File: src/rtl/dmem_arbiter.sv
// dmem_arbiter: round-robin arbiter letting two ports share one data memory, one access per two cycles
module dmem_arbiter #(
    parameter int DEPTH = 128
) (
    input  logic        clock_in,
    input  logic        reset,
    input  logic        a_req,
    input  logic        a_we,
    input  logic [31:0] a_addr,
    input  logic [31:0] a_wdata,
    output logic        a_gnt,
    output logic        a_rvalid,
    input  logic        b_req,
    input  logic        b_we,
    input  logic [31:0] b_addr,
    input  logic [31:0] b_wdata,
    output logic        b_gnt,
    output logic        b_rvalid,
    output logic [31:0] rdata,
    output logic        err,
    output logic [31:0] mem_address,
    output logic        mem_memWrite,
    output logic        mem_memRead,
    output logic [31:0] mem_writeData,
    input  logic [31:0] mem_readData
);
    typedef enum logic {IDLE, ACCESS} state_t;
    localparam logic [29:0] DEPTH_W = 30'(DEPTH);
    state_t      state_q, state_d;
    logic        last_b_q, last_b_d;
    logic        port_b_q, port_b_d;
    logic        we_q, we_d;
    logic [31:0] addr_q, addr_d;
    logic [31:0] wdata_q, wdata_d;
    logic [31:0] rdata_q, rdata_d;
    logic        a_rvalid_q, a_rvalid_d;
    logic        b_rvalid_q, b_rvalid_d;
    logic        err_q, err_d;
    logic        idle, access, in_range, hit, rd_done;
    always_comb begin
        idle          = reset && state_q == IDLE;
        access        = state_q == ACCESS;
        in_range      = addr_q[31:2] < DEPTH_W;
        hit           = access && in_range;
        rd_done       = access && !we_q;
        a_gnt         = idle && a_req && (!b_req || last_b_q);
        b_gnt         = idle && b_req && (!a_req || !last_b_q);
        state_d       = (a_gnt || b_gnt) ? ACCESS : IDLE;
        last_b_d      = a_gnt ? 1'b0 : b_gnt ? 1'b1 : last_b_q;
        port_b_d      = (a_gnt || b_gnt) ? b_gnt : port_b_q;
        we_d          = a_gnt ? a_we : b_gnt ? b_we : we_q;
        addr_d        = a_gnt ? a_addr : b_gnt ? b_addr : addr_q;
        wdata_d       = a_gnt ? a_wdata : b_gnt ? b_wdata : wdata_q;
        rdata_d       = rd_done ? (in_range ? mem_readData : 32'd0) : rdata_q;
        a_rvalid_d    = rd_done && !port_b_q;
        b_rvalid_d    = rd_done && port_b_q;
        err_d         = access && !in_range;
        mem_memWrite  = hit && we_q;
        mem_memRead   = hit && !we_q;
        mem_address   = hit ? addr_q : 32'd0;
        mem_writeData = hit ? wdata_q : 32'd0;
        rdata         = rdata_q;
        a_rvalid      = a_rvalid_q;
        b_rvalid      = b_rvalid_q;
        err           = err_q;
    end
    always_ff @(posedge clock_in or negedge reset) begin
        if (!reset) begin
            state_q    <= IDLE;
            last_b_q   <= 1'b1;
            port_b_q   <= 1'b0;
            we_q       <= 1'b0;
            addr_q     <= 32'd0;
            wdata_q    <= 32'd0;
            rdata_q    <= 32'd0;
            a_rvalid_q <= 1'b0;
            b_rvalid_q <= 1'b0;
            err_q      <= 1'b0;
        end else begin
            state_q    <= state_d;
            last_b_q   <= last_b_d;
            port_b_q   <= port_b_d;
            we_q       <= we_d;
            addr_q     <= addr_d;
            wdata_q    <= wdata_d;
            rdata_q    <= rdata_d;
            a_rvalid_q <= a_rvalid_d;
            b_rvalid_q <= b_rvalid_d;
            err_q      <= err_d;
        end
    end
endmodule

File: config.mk
export PLATFORM = ihp-sg13g2
export DESIGN_NAME = dmem_arbiter
export DESIGN_NICKNAME = d
export VERILOG_FILES = /design/src/rtl/dmem_arbiter.sv
export SDC_FILE = /design/constraint.sdc
export NUM_CORES = 1
export LEC_CHECK = 0
export BUFFER_PORTS_ARGS = -buffer_cell sg13g2_buf_2
export CORE_MARGIN = 18
export CORE_UTILIZATION = 53
export CTS_CLUSTER_DIAMETER = 120
export DETAILED_ROUTE_END_ITERATION = 8
export HOLD_SLACK_MARGIN = 0.15
export PLACE_DENSITY = 0.88
export SETUP_SLACK_MARGIN = 0.1
export SLEW_MARGIN = 40
export SYNTH_ARGS = -nofsm -noshare
export SYNTH_HDL_FRONTEND = slang
export SYNTH_SLANG_ARGS = --single-unit
File: constraint.sdc
create_clock -name clock_in -period 3.2 [get_ports clock_in]
set_clock_uncertainty 0.2 [all_clocks]
set_input_delay 0.64 -clock clock_in [delete_from_list [all_inputs] [get_ports clock_in]]
set_output_delay 0.64 -clock clock_in [all_outputs]
set_load 0.005 [all_outputs]
Word-level counts from Yosys, hierarchy flattened
Cells that the tools add are included.
Operators by class
  add/sub/neg operators: 0
  multiply operators: 0
  div/mod/pow operators: 0
  order comparisons: 1
  equality and inequality tests: 0
  shift-type cells: 0
  multiplexer cells: 12
  bitwise logic cells: 1
  reduce and logical (&&, ||, !) cells: 22
Operators with widths (count)
  32-bit two-way mux: 7
  30-bit by 8-bit < comparator with 1-bit output (second input constant): 1
  1-bit logical AND: 12
  1-bit zero test: 6
  1-bit two-way mux: 5
  1-bit logical OR: 3
  2-bit nonzero test: 1
  1-bit NOT: 1
Storage, ports and cells
  register bits after elaboration: 103
  bits in latches: 0
  bits in writable memories: 0
  bits in read-only memories: 0
  input bits: 166
  output and inout port bits: 103
  memories kept: 0

Longest topological paths before layout
Gate-level depths: netlist of the first run.
  word-level depth: 6
  gate-level depth with buffers: 9
  mapped depth without buffers: 5

Worst setup path after synthesis of the first run
Ideal clock, no wire load.
  path type: input to output
  start: in reset
  end: out a_gnt
  data arrival time: 1.153 ns
  data required time: 2.360 ns
  path slack: 1.207 ns
  stages on the path: 5
  cells stage by stage: nor2b_1 > and3_1 > buf_4 > buf_8 > buf_2
Between the ends
  word-level cells in the longest chain between the ends: 3
RTL lines
  start, declared: line 6  | input logic reset,
  1-bit logical AND: line 41  | idle = reset && state_q == IDLE;
  1-bit logical AND (2 in series): line 46  | a_gnt = idle && a_req && (!b_req || last_b_q);
  end, declared: line 11  | output logic a_gnt,
Every way passes these cells.

Final worst setup path of the first run
  start: reg addr_q[16]
  end: out mem_address[5]
Between the ends
  word-level cells in the longest chain between the ends: 3
RTL lines
  start, declared: line 33  | logic [31:0] addr_q, addr_d;
  start signal, assigned: line 84  | addr_q <= addr_d;
  30-bit by 8-bit < comparator with 1-bit output: line 43  | in_range = addr_q[31:2] < DEPTH_W;
  1-bit logical AND: line 44  | hit = access && in_range;
  32-bit two-way mux: line 60  | mem_address = hit ? addr_q : 32'd0;
  end, declared: line 21  | output logic [31:0] mem_address,
Every way passes these cells.

==> metrics.md, run 1 <==
| Metric | Value |
|---|---|
| Outcome | `finished with violations` |
| Violated checks | `fanout limit` |
| Metal4 Use GR | `0.00202` |
| Post-Syn Instances | `606` |
| Maxcap violations | `0` |
| IO Port Bufs | `245` |
| Most frequent cells in the layout | `buf_2 (245), dfrbpq_1 (103), nand2_1 (99)` |
| Tightest Hold Check Type | `reg -> reg` |
| GPL Wtd Cong | `0.608` |
| Largest net degree at the start of global routing | `17` |
| Worst Hold Depth | `2` |
| ANT cells | `0` |
| Post-synth top area cell | `dfrbpq_1` |
| CTS H-tree lvls | `4` |
| GRT Max-Usage Layer | `Metal2` |
| CTS tree | `built` |
| Worst slew margin | `0.900` |
| Leak | `374 nW` |
| Area delta synth->final | `42.6%` |
| Post-CTS Resized | `0` |
| Synth Area per Inst | `16.0 µm²` |
| Critical setup path kind | `reg -> out` |
| Detailed router's first-iteration violation count | `435` |
| Worst EP arrival | `1.81 ns` |
| Wire length per cell | `27.7 µm` |
| Commonest non-fill, non-tap cell in the layout | `buf_2` |
| Cells after DPL | `883` |
| Antenna viol nets, final | `0` |
| Share of cells above drive strength 1 | `0.265` |
| Fin cells | `1007` |
| Starting Density | `0.545` |
| CP Data Required Time | `2.36 ns` |
| Final Setup Violations | `0` |
| FF+latch count, synth | `103` |
| Global-route wire length before repair | `41300 µm` |
| Clock buffer count from CTS | `17` |
| Peak VDD IR | `3620 µV` |
| Clock Pin Slew Worst Setup and Hold Paths | `0.04 ns` |
| Pwr dens | `276 mW/mm²` |
| Die height | `171 µm` |
| Clk sinks | `103` |
| Synth top area share | `0.519` |
| Setup TNS | `0 ns` |
| Max FO, Critical Path | `8` |
| Initial antenna violation count | `0` |
| Maximum clock rate | `377 MHz` |
| Final Slew Violations | `0` |
| All-Layer GR Usage | `0.125` |
| Worst skew pair latency | `0.34 ns` |
| CTS root buf | `buf_4` |
| Final Hold Vio Count | `0` |
| Synth area leaders | `dfrbpq_1 (52%), nand2_1 (7.4%), a22oi_1 (7.3%)` |
| Critical Path End Type | `output pin` |
| Via count | `5784` |
| Die span in x | `171 µm` |
| Final nets | `1166` |
| Drt drc | `0` |
| Die footprint | `0.0294 mm²` |
| Metal3 usage | `0.199` |
| I/O pin count | `269` |
| Drt total wl | `27900 µm` |
| Cell variety after synth | `25` |
| Grt Metal2 use | `0.312` |
| Gr ovfl total | `0` |
| Seq/Total Area, Yosys | `0.519` |
| Tightest Pin Transition | `0.250 ns` |
| Synth warn | `1` |
| Vias per cell | `5.74` |
| Detailed Routing Iterations Pass 1 | `5` |
| Setup bufs post-CTS | `0` |
| Post-DP HPWL | `20300 µm` |
| Tmin final | `2.65 ns` |
| Max Root-Sink Buffers | `2` |
| Final hold slack | `0.182 ns` |
| RSZ-0062 raised after global routing | `no` |
| Critical path startpoint category | `flip-flop` |
| Row count | `35` |
| Core area | `0.0178 mm²` |
| Final Cycle Share | `0.829` |
| Max-fanout violation count | `1` |
| Vias in the first global route | `5893` |
| Mapped Area | `0.00972 mm²` |
| R2R depth | `8` |
| Tap cells | `0` |
==> flip-flops by register name, indices dropped and copies added (netlist names) <==
| register | flops |
|---|---|
| wdata_q | 32 |
| port_b_q | 1 |
| b_rvalid | 1 |
| addr_q | 32 |
| a_rvalid | 1 |
| err | 1 |
| last_b_q | 1 |
| we_q | 1 |
| access | 1 |
| rdata | 32 |
==> what timing repair did <==
item                                   CTS  global route
setup endpoints to repair                0             0
hold buffers                            98             0
endpoints found under the hold margin  100             0
==> power breakdown <==
| part | internal (W) | switching [W] | total (W) |
|---|---|---|---|
| combinational | 0.000526 | 0.000346 | 0.000872 |
| clock | 0.000386 | 0.000320 | 0.000706 |
| sequential | 0.00215 | 0.000101 | 0.00225 |
| total | 0.00306 | 0.000767 | 0.00383 |
==> area by class of cell <==
cell class / instances / area (µm²)
clock buffer: 17 / 392
clock inverter: 9 / 49.0
fill: 719 / 3980
inverter: 67 / 367
multi-input combinational: 356 / 3370
sequential: 103 / 5050
tie: 23 / 167
timing repair buffer: 432 / 4470
==> cell usage after synthesis <==
cell	n
and2_1	2
nor2_1	3
nand2b_1	3
a21oi_1	65
and2_2	1
inv_2	1
nor4_1	2
and4_1	1
o21ai_1	33
dfrbpq_1	103
nand2_1	99
nor4_2	3
buf_1	38
nand3_1	33
nor3_1	1
tielo	1
inv_1	66
buf_16	4
buf_4	4
buf_8	8
nor2b_1	1
a21o_1	1
a22oi_1	65
buf_2	25
and3_1	43
==> critical path, stage by stage (launching register included) <==
cell      delay [ns]
dfrbpq_1        0.18
nor3_1          0.16
and4_1          0.33
and2_2          0.21
buf_1           0.17
buf_1           0.18
and3_1          0.16
buf_2           0.08
==> final timing paths <==
kind,from,to,slack (ns)
max,addr_q[16]$_DFFE_PN0P_,mem_address[5],0.55
min,rdata[19]$_DFFE_PN0P_,rdata[19]$_DFFE_PN0P_,0.18
max reg2reg,addr_q[16]$_DFFE_PN0P_,rdata[28]$_DFFE_PN0P_,1.15
min reg2reg,rdata[19]$_DFFE_PN0P_,rdata[19]$_DFFE_PN0P_,0.18
max in group asynchronous,reset,rdata[5]$_DFFE_PN0P_,1.39
min in group asynchronous,reset,last_b_q$_DFFE_PN1P_,0.33
==> logic make-up (layout without fill, tap and decap cells) <==
group | count (synthesis) | count (layout) | synth area share
AOI/OAI and AO/OA | 164 | 164 | 0.165
buffers and inverters | 146 | 525 | 0.133
DFF | 103 | 103 | 0.519
other | 1 | 23 | 0.000747
and+or+nand+nor | 192 | 192 | 0.181
==> per-stage QoR <==
stage | area [µm²] | total power [W] | worst slack [ns] | utilization
finish | 13900 | 0.00383 | 0.548 | 0.777
global route | 13900 | 0.00398 | 0.391 | 0.777
CTS | 13900 | 0.00378 | 0.554 | 0.777
detailed placement | 11800 | 0.00274 | 0.905 | 0.662
global placement | 11800 | 0.00271 | 0.953 | 0.662
floorplan | 9880 | 0.00254 | 1.21 | -
==> per-layer routing <==
metal / up-vias / wire length, µm / part of all wire
Metal1: 2893 / - / -
Metal2: 2717 / 14300 / 0.51
Metal3: 171 / 12700 / 0.45
Metal4: 3 / 895 / 0.032
Metal5: - / 10 / 0.00036
(Power assumes the default switching activity.)
==> run 2: changes to the inputs <==
--- a/config.mk
+++ b/config.mk
@@ -5,13 +5,14 @@
 export SDC_FILE = /design/constraint.sdc
 export NUM_CORES = 1
 export LEC_CHECK = 0
+export ABC_AREA = 1
 export BUFFER_PORTS_ARGS = -buffer_cell sg13g2_buf_2
 export CORE_MARGIN = 18
-export CORE_UTILIZATION = 53
+export CORE_UTILIZATION = 50
 export CTS_CLUSTER_DIAMETER = 120
 export DETAILED_ROUTE_END_ITERATION = 8
 export HOLD_SLACK_MARGIN = 0.15
-export PLACE_DENSITY = 0.88
+export PLACE_DENSITY = 0.82
 export SETUP_SLACK_MARGIN = 0.1
 export SLEW_MARGIN = 40
 export SYNTH_ARGS = -nofsm -noshare
==> constraint.sdc (replaced) <==
create_clock -name clock_in -period 2.65 [get_ports clock_in]
set_clock_uncertainty 0.2 [all_clocks]
set_input_delay 0.53 -clock clock_in [delete_from_list [all_inputs] [get_ports clock_in]]
set_output_delay 0.53 -clock clock_in [all_outputs]
set_load 0.005 [all_outputs]
==> run 2 against run 1 <==
  * The flow still finishes with violations (fanout limit)
  * Wire length up 2.0%
  * Hold slack better by 0.025 ns
  * Worst setup slack worse by 0.26 ns
  * Design area increased by 10%
  * Total power rose by 39%
  * Critical endpoint is now mem_writeData[18]
==> metrics.md, run 2 <==
| Metric | Value |
|---|---|
| Outcome | `finished with violations (unchanged)` |
| Violated checks | `fanout limit (unchanged)` |
| CP Data Required Time | `1.92 ns (was 2.36 ns)` |
| Max FO, Critical Path | `8 (unchanged)` |
| Synth warn | `1 (unchanged)` |
| Switch Pwr | `0.00110 W (was 0.000767 W)` |
| Critical Path End Type | `output pin (unchanged)` |
| Setup TNS | `0 ns (unchanged)` |
| CTS H-tree lvls | `4 (unchanged)` |
| Starting Density | `0.509 (was 0.545)` |
| Multi-input logic area | `0.00450 mm² (was 0.00337 mm²)` |
| Gr ovfl total | `0 (unchanged)` |
| Clock share of power | `0.259 (was 0.184)` |
| Capture point of the worst path | `mem_writeData[18] (was mem_address[5])` |
| Final hold slack | `0.207 ns (was 0.182 ns)` |
| Maximum clock rate | `424 MHz` |
| Detailed router's first-iteration violation count | `299 (was 435)` |
| CP max stage delay | `0.23 ns (was 0.33 ns)` |
| Synth top cells by count | `nand2_1 (203), nand2b_1 (131), dfrbpq_1 (103) (was dfrbpq_1 (103), nand2_1 (99), inv_1 (66))` |
| Post-DP HPWL | `20900 µm (was 20300 µm)` |
| Initial antenna violation count | `0 (unchanged)` |
| Critical path startpoint category | `flip-flop (unchanged)` |
| CTS Hold Buffers Added | `99 (was 98)` |
| Antenna viol nets, final | `0 (unchanged)` |
| Crit path from | `addr_q[16]$_DFFE_PN0P_ (unchanged)` |
| Final Setup Violations | `0 (unchanged)` |
| Max-fanout violation count | `1 (unchanged)` |
| Worst reg2reg path endpoint | `wdata_q[28]$_DFFE_PN0P_ (was rdata[28]$_DFFE_PN0P_)` |
| Top_reg_cell synth | `dfrbpq_1 (unchanged)` |
| Core area | `0.0209 mm² (was 0.0178 mm²)` |
| R2R depth | `11 (was 8)` |
| Maxcap violations | `0 (unchanged)` |
| Wire length per cell | `24.3 µm (was 27.7 µm)` |
| RSZ-0062 raised after global routing | `no (unchanged)` |
| Final Cycle Share | `0.891` |
| Global-route wire length before repair | `43000 µm (was 41300 µm)` |
| Max Root-Sink Buffers | `2 (unchanged)` |
| RR Startpoint | `last_b_q$_DFFE_PN1P_ (was addr_q[16]$_DFFE_PN0P_)` |
| Clock buffer count from CTS | `17 (unchanged)` |
| Final Hold Vio Count | `0 (unchanged)` |
| Fin cells | `1172 (was 1007)` |
| Detailed Routing Iterations Pass 1 | `5 (unchanged)` |
| Tightest Pin Transition | `0.264 ns (was 0.250 ns)` |
| Buffer and inverter count on the worst path | `3 (unchanged)` |
| Pwr dens | `350 mW/mm² (was 276 mW/mm²)` |
| Largest net degree at the start of global routing | `17 (unchanged)` |
| Placed cell area | `0.0128 mm² (was 0.0118 mm²)` |
| Synth top area share | `0.475 (was 0.519)` |
| Worst EP arrival | `1.63 ns (was 1.81 ns)` |
| Pre-CTS setup slack | `0.595 ns (was 0.905 ns)` |
| Worst slew margin | `0.895 (was 0.900)` |
| Die height | `182 µm (was 171 µm)` |
| Sequential fraction of design power | `0.512 (was 0.588)` |
| Vias per cell | `5.16 (was 5.74)` |
| Die span in x | `182 µm (was 171 µm)` |
| I/O pin count | `269 (unchanged)` |
| Tap cells | `0 (unchanged)` |
| Synth Area per Inst | `13.9 µm² (was 16.0 µm²)` |
| Net Sw Frac | `0.206 (was 0.200)` |
| Via count | `6053 (was 5784)` |
| Clk sinks | `103 (unchanged)` |
| Worst skew pair latency | `0.29 ns (was 0.34 ns)` |
| Commonest non-fill, non-tap cell in the layout | `buf_2 (unchanged)` |
| Critical-path cell list | `nor2_1 -> nand2_1 -> nor2_1 -> nand3_1 -> buf_1 -> buf_1 -> nor3_1 -> buf_2 (was nor3_1 -> and4_1 -> and2_2 -> buf_1 -> buf_1 -> and3_1 -> buf_2)` |
| Post-synth top area cell | `dfrbpq_1 (unchanged)` |
| Fillers | `966 (was 719)` |
| FF+latch count, synth | `103 (unchanged)` |
| Seq/Total Area, Yosys | `0.475 (was 0.519)` |
| Post-Syn Instances | `766 (was 606)` |
| Slowest cell on crit path | `nand3_1 (was and4_1)` |
| Leak | `476 nW (was 374 nW)` |
| IO Port Bufs | `245 (unchanged)` |
| Share of cells above drive strength 1 | `0.230 (was 0.265)` |
| Cell variety after synth | `21 (was 25)` |
| Final Slew Violations | `0 (unchanged)` |
| Final Instance Area | `0.0153 mm² (was 0.0139 mm²)` |
| Drt drc | `0 (unchanged)` |
| Cells after DPL | `1047 (was 883)` |
| Cell Int Power | `0.00424 W (was 0.00306 W)` |
| R2R setup slack | `0.72 ns (was 1.15 ns)` |
| Drt total wl | `28400 µm (was 27900 µm)` |
| CP top delay family | `simple AND/OR/NAND/NOR gates (unchanged)` |
| Final nets | `1331 (was 1166)` |
| Top-count cell post-synth | `nand2_1 (was dfrbpq_1)` |
| Mapped Area | `0.0106 mm² (was 0.00972 mm²)` |
| Synth area leaders | `dfrbpq_1 (47%), nand2_1 (14%), nand2b_1 (11%) (was dfrbpq_1 (52%), nand2_1 (7.4%), a22oi_1 (7.3%))` |
| Area delta synth->final | `43.6% (was 42.6%)` |
| Final worst setup slack | `0.289 ns (was 0.548 ns)` |
| Setup bufs post-CTS | `0 (unchanged)` |
| CTS tree | `built (unchanged)` |
| Clock Pin Slew Worst Setup and Hold Paths | `0.03 ns (was 0.04 ns)` |
| Die footprint | `0.0330 mm² (was 0.0294 mm²)` |
| Register Area | `0.00505 mm² (unchanged)` |
| Row count | `38 (was 35)` |
| Combinational share of power | `0.229 (was 0.228)` |
| All-Layer GR Usage | `0.113 (was 0.125)` |
| Most frequent cells in the layout | `buf_2 (245), nand2_1 (203), nand2b_1 (131) (was buf_2 (245), dfrbpq_1 (103), nand2_1 (99))` |
| WP depth | `8 (was 7)` |
| Peak VDD IR | `6900 µV (was 3620 µV)` |
| Vias in the first global route | `6335 (was 5893)` |
| Tmin final | `2.36 ns` |
| Critical setup path kind | `reg -> out (unchanged)` |
| CTS root buf | `buf_8 (was buf_4)` |
| Tightest Hold Check Type | `reg -> reg (unchanged)` |
| GPL Wtd Cong | `0.598 (was 0.608)` |
| Post-CTS Resized | `0 (unchanged)` |
| ANT cells | `0 (unchanged)` |
==> run 2: changes by cell type after synthesis, sizes merged, moves of 31 or more <==
cell	delta
nand2b	+128
nand2	+106
nand3	+67
a22oi	-65
a21oi	-63
and3	-43
nor3	+43
nor2b	+32
o21ai	-31
==> run 2: worst min-delay path by stage <==
stage                              start                    to  slack [ns]  cells past startpoint
finish                  access$_DFF_PN0_  port_b_q$_DFFE_PN0P_        0.21                      3
global route            access$_DFF_PN0_  port_b_q$_DFFE_PN0P_        0.24                      3
CTS                     access$_DFF_PN0_  port_b_q$_DFFE_PN0P_        0.21                      3
detailed placement  port_b_q$_DFFE_PN0P_    a_rvalid$_DFF_PN0_        0.04                      1
global placement    port_b_q$_DFFE_PN0P_    a_rvalid$_DFF_PN0_        0.04                      1
floorplan           port_b_q$_DFFE_PN0P_    a_rvalid$_DFF_PN0_        0.03                      1
==> run 2: cell families (layout without fill, tap and decap cells) <==
kind of cell | after synthesis | count (layout) | share of synthesized area
AOI/OAI and AO/OA | 4 | 4 | 0.00342
buffers and inverters | 123 | 507 | 0.101
DFF | 103 | 103 | 0.475
other | 1 | 23 | 0.000683
and+or+nand+nor | 535 | 535 | 0.420
==> run 2: metal layers <==
layer / GRT usage / routed length, µm / vias up
Metal5: 0 / 13 / -
Metal3: 0.183 / 12900 / 113
Metal4: 0 / 694 / 2
Metal2: 0.279 / 14800 / 2708
Metal1: - / - / 3230
==> run 2: power groups by stage <==
stage	Clock [W]	Combinational [W]	Sequential [W]
after floorplan	0	0.000547	0.00272
after global placement	0	0.000716	0.00276
after detailed placement	0	0.000735	0.00276
after CTS	0.00139	0.00119	0.00272
after global routing	0.00145	0.00134	0.00276
final	0.00138	0.00122	0.00273
==> run 2: stage by stage <==
step	utilization	power, W
after global placement	0.615	0.00347
after detailed placement	0.615	0.00349
after global routing	0.730	0.00555
final	0.730	0.00533
after floorplan	-	0.00327
after CTS	0.730	0.00530
==> run 2: cell type report <==
class,count,area share
Tie cell,23,0.0109
Clock buffer,17,0.0491
Multi-Input combinational cell,539,0.295
Timing Repair Buffer,431,0.293
Inverter,50,0.0181
Sequential cell,103,0.331
Clock inverter,9,0.00321
==> run 2: worst reg2reg max path, stage delays in order (launching register included) <==
cell and delay [ns]:
dfrbpq_1 0.17, dlygate4sd3_1 0.38, inv_1 0.05, nand2_1 0.05
nand3_1 0.08, nand2_2 0.13, inv_2 0.08, buf_1 0.14
buf_1 0.20, buf_1 0.20, nand2_1 0.08, nand2_1 0.05
==> run 3: changes to the inputs <==
--- a/config.mk
+++ b/config.mk
@@ -13,6 +13,7 @@
 export DETAILED_ROUTE_END_ITERATION = 8
 export HOLD_SLACK_MARGIN = 0.15
 export PLACE_DENSITY = 0.82
+export RECOVER_POWER = 50
 export SETUP_SLACK_MARGIN = 0.1
 export SLEW_MARGIN = 40
 export SYNTH_ARGS = -nofsm -noshare
==> run 3 against run 2 <==
  * The flow still finishes with violations (fanout limit)
  * Design area shrank 0.48%
  * Critical path depth unchanged
  * Hold slack worse by 0.0013 ns
  * Core utilization fell by 0.35 points
  * Wire length down 0.29%
  * Count of clock-buffer cells in the layout unchanged
==> metrics.md, run 3 (synthesis gave the netlist of run 2 again) <==
| Metric | Value |
|---|---|
| Initial antenna violation count | `0 (unchanged)` |
| Clk sinks | `103 (unchanged)` |
| Maximum clock rate | `426 MHz (was 424 MHz)` |
| Drt drc | `0 (unchanged)` |
| Leak | `475 nW (was 476 nW)` |
| I/O pin count | `269 (unchanged)` |
| R2R setup slack | `0.72 ns (about the same)` |
| CTS Hold Buffers Added | `99 (unchanged)` |
| Final Setup Violations | `0 (unchanged)` |
| CTS tree | `built (unchanged)` |
| Most frequent cells in the layout | `buf_2 (209), nand2_1 (203), nand2b_1 (131) (was buf_2 (245), nand2_1 (203), nand2b_1 (131))` |
| GPL Wtd Cong | `0.598 (unchanged)` |
| CP max stage delay | `0.23 ns (about the same)` |
| Final Hold Vio Count | `0 (unchanged)` |
| Max-fanout violation count | `1 (unchanged)` |
| Starting Density | `0.509 (unchanged)` |
| Final Cycle Share | `0.887 (was 0.891)` |
| Tightest Hold Check Type | `reg -> reg (unchanged)` |
| Row count | `38 (unchanged)` |
| Die footprint | `0.0330 mm² (unchanged)` |
| Tap cells | `0 (unchanged)` |
| IO Port Bufs | `245 (unchanged)` |
| Max Root-Sink Buffers | `2 (unchanged)` |
| CTS H-tree lvls | `4 (unchanged)` |
| Worst slew margin | `0.801 (was 0.895)` |
| Post-CTS Resized | `0 (unchanged)` |
| Grt Metal2 use | `0.279 (unchanged)` |
| Final Core Density | `0.727 (was 0.730)` |
| Worst EP arrival | `1.62 ns (was 1.63 ns)` |
| CTS root buf | `buf_8 (unchanged)` |
| Peak VDD IR | `6900 µV (about the same)` |
| Tightest Pin Transition | `0.499 ns (was 0.264 ns)` |
| Antenna viol nets, final | `0 (unchanged)` |
| Final Slew Violations | `0 (unchanged)` |
| All-Layer GR Usage | `0.113 (unchanged)` |
| Detailed Routing Iterations Pass 1 | `6 (was 5)` |
| Vias in the first global route | `6335 (unchanged)` |
| Gr ovfl total | `0 (unchanged)` |
| Die height | `182 µm (unchanged)` |
| Outcome | `finished with violations (unchanged)` |
| Buffer and inverter count on the worst path | `3 (unchanged)` |
| Post-DP HPWL | `20900 µm (unchanged)` |
| Multi-input logic area | `0.00449 mm² (was 0.00450 mm²)` |
| Max FO, Critical Path | `8 (unchanged)` |
| Setup bufs post-CTS | `0 (unchanged)` |
| Area delta synth->final | `42.9% (was 43.6%)` |
| Critical setup path kind | `reg -> out (unchanged)` |
| Violated checks | `fanout limit (unchanged)` |
| Share of cells above drive strength 1 | `0.198 (was 0.230)` |
| Clock Pin Slew Worst Setup and Hold Paths | `0.03 ns (about the same)` |
| Die span in x | `182 µm (unchanged)` |
| Critical path startpoint category | `flip-flop (unchanged)` |
| Critical Path End Type | `output pin (unchanged)` |
| Core area | `0.0209 mm² (unchanged)` |
| Slowest cell on crit path | `nand3_1 (unchanged)` |
| Metal4 Use GR | `0 (unchanged)` |
| Worst skew pair latency | `0.29 ns (about the same)` |
| Wire length per cell | `24.2 µm (was 24.3 µm)` |
| Register Area | `0.00505 mm² (unchanged)` |
| Fillers | `987 (was 966)` |
| GRT Max-Usage Layer | `Metal2 (unchanged)` |
| ANT cells | `0 (unchanged)` |
| CP Data Required Time | `1.92 ns (about the same)` |
| Global-route wire length before repair | `43000 µm (unchanged)` |
| Critical-path cell list | `nor2_1 -> nand2_1 -> nor2_1 -> nand3_1 -> buf_1 -> buf_1 -> nor3_1 -> buf_2 (unchanged)` |
| Pwr dens | `351 mW/mm² (was 350 mW/mm²)` |
| Setup TNS | `0 ns (unchanged)` |
| Via count | `6087 (was 6053)` |
| Metal3 usage | `0.183 (unchanged)` |
| Commonest non-fill, non-tap cell in the layout | `buf_2 (unchanged)` |
| Maxcap violations | `0 (unchanged)` |
| Detailed router's first-iteration violation count | `305 (was 299)` |
| Final nets | `1331 (unchanged)` |
| Drt total wl | `28400 µm (about the same)` |
| CP top delay family | `simple AND/OR/NAND/NOR gates (unchanged)` |
| Largest net degree at the start of global routing | `17 (unchanged)` |
| Clock buffer count from CTS | `17 (unchanged)` |
| Tmin final | `2.35 ns (was 2.36 ns)` |
| Vias per cell | `5.19 (was 5.16)` |
| RSZ-0062 raised after global routing | `no (unchanged)` |
==> run 3: worst paths after layout <==
kind                                      endpoint                    from  cells after the start
min                           port_b_q$_DFFE_PN0P_        access$_DFF_PN0_                      3
max in group asynchronous   addr_q[20]$_DFFE_PN0P_                   reset                      5
min reg2reg                   port_b_q$_DFFE_PN0P_        access$_DFF_PN0_                      3
max reg2reg                wdata_q[28]$_DFFE_PN0P_    last_b_q$_DFFE_PN1P_                     11
max                              mem_writeData[18]  addr_q[14]$_DFFE_PN0P_                      8
min in group asynchronous       a_rvalid$_DFF_PN0_                   reset                      1
==> run 3: worst reg2reg max path, delay by kind of cell, from the launching register on <==
family                 cells  stage delay, ns
buffers and inverters      6            1.06
flip-flops                 1            0.17
AND/OR/NAND/NOR            5            0.40
==> run 3: layout make-up <==
type,count,share of cell area
Clock inverter,9,0.00323
Inverter,50,0.0182
Multi-Input combinational cell,539,0.296
Sequential cell,103,0.332
Tie cell,23,0.0110
Timing Repair Buffer,431,0.290
Clock buffer,17,0.0493
==> run 3: power by group <==
group | internal [W] | switching [W]
Sequential | 0.00261 | 0.000120
Clock | 0.000913 | 0.000466
Combinational | 0.000710 | 0.000508
Total | 0.00424 | 0.00109
==> run 3: per-stage QoR <==
stage / setup WS [ns] / instances / power (W) / hold slack [ns] / cell area [µm²]
after global routing: 0.155 / 1172 / 0.00554 / 0.244 / 15200
after CTS: 0.356 / 1172 / 0.00530 / 0.212 / 15300
final: 0.300 / 1172 / 0.00533 / 0.206 / 15200
after detailed placement: 0.595 / 1047 / 0.00349 / 0.0399 / 12800
after floorplan: 1.05 / 788 / 0.00327 / 0.0321 / 10800
after global placement: 0.629 / 1047 / 0.00347 / 0.0359 / 12800
==> run 3: per-layer routing <==
layer / part of all wire / vias to the layer above / wire length (µm)
Metal1: - / 3225 / -
Metal4: 0.023 / 2 / 656
Metal2: 0.52 / 2742 / 14800
Metal3: 0.45 / 118 / 12900
Metal5: 0.000071 / - / 2
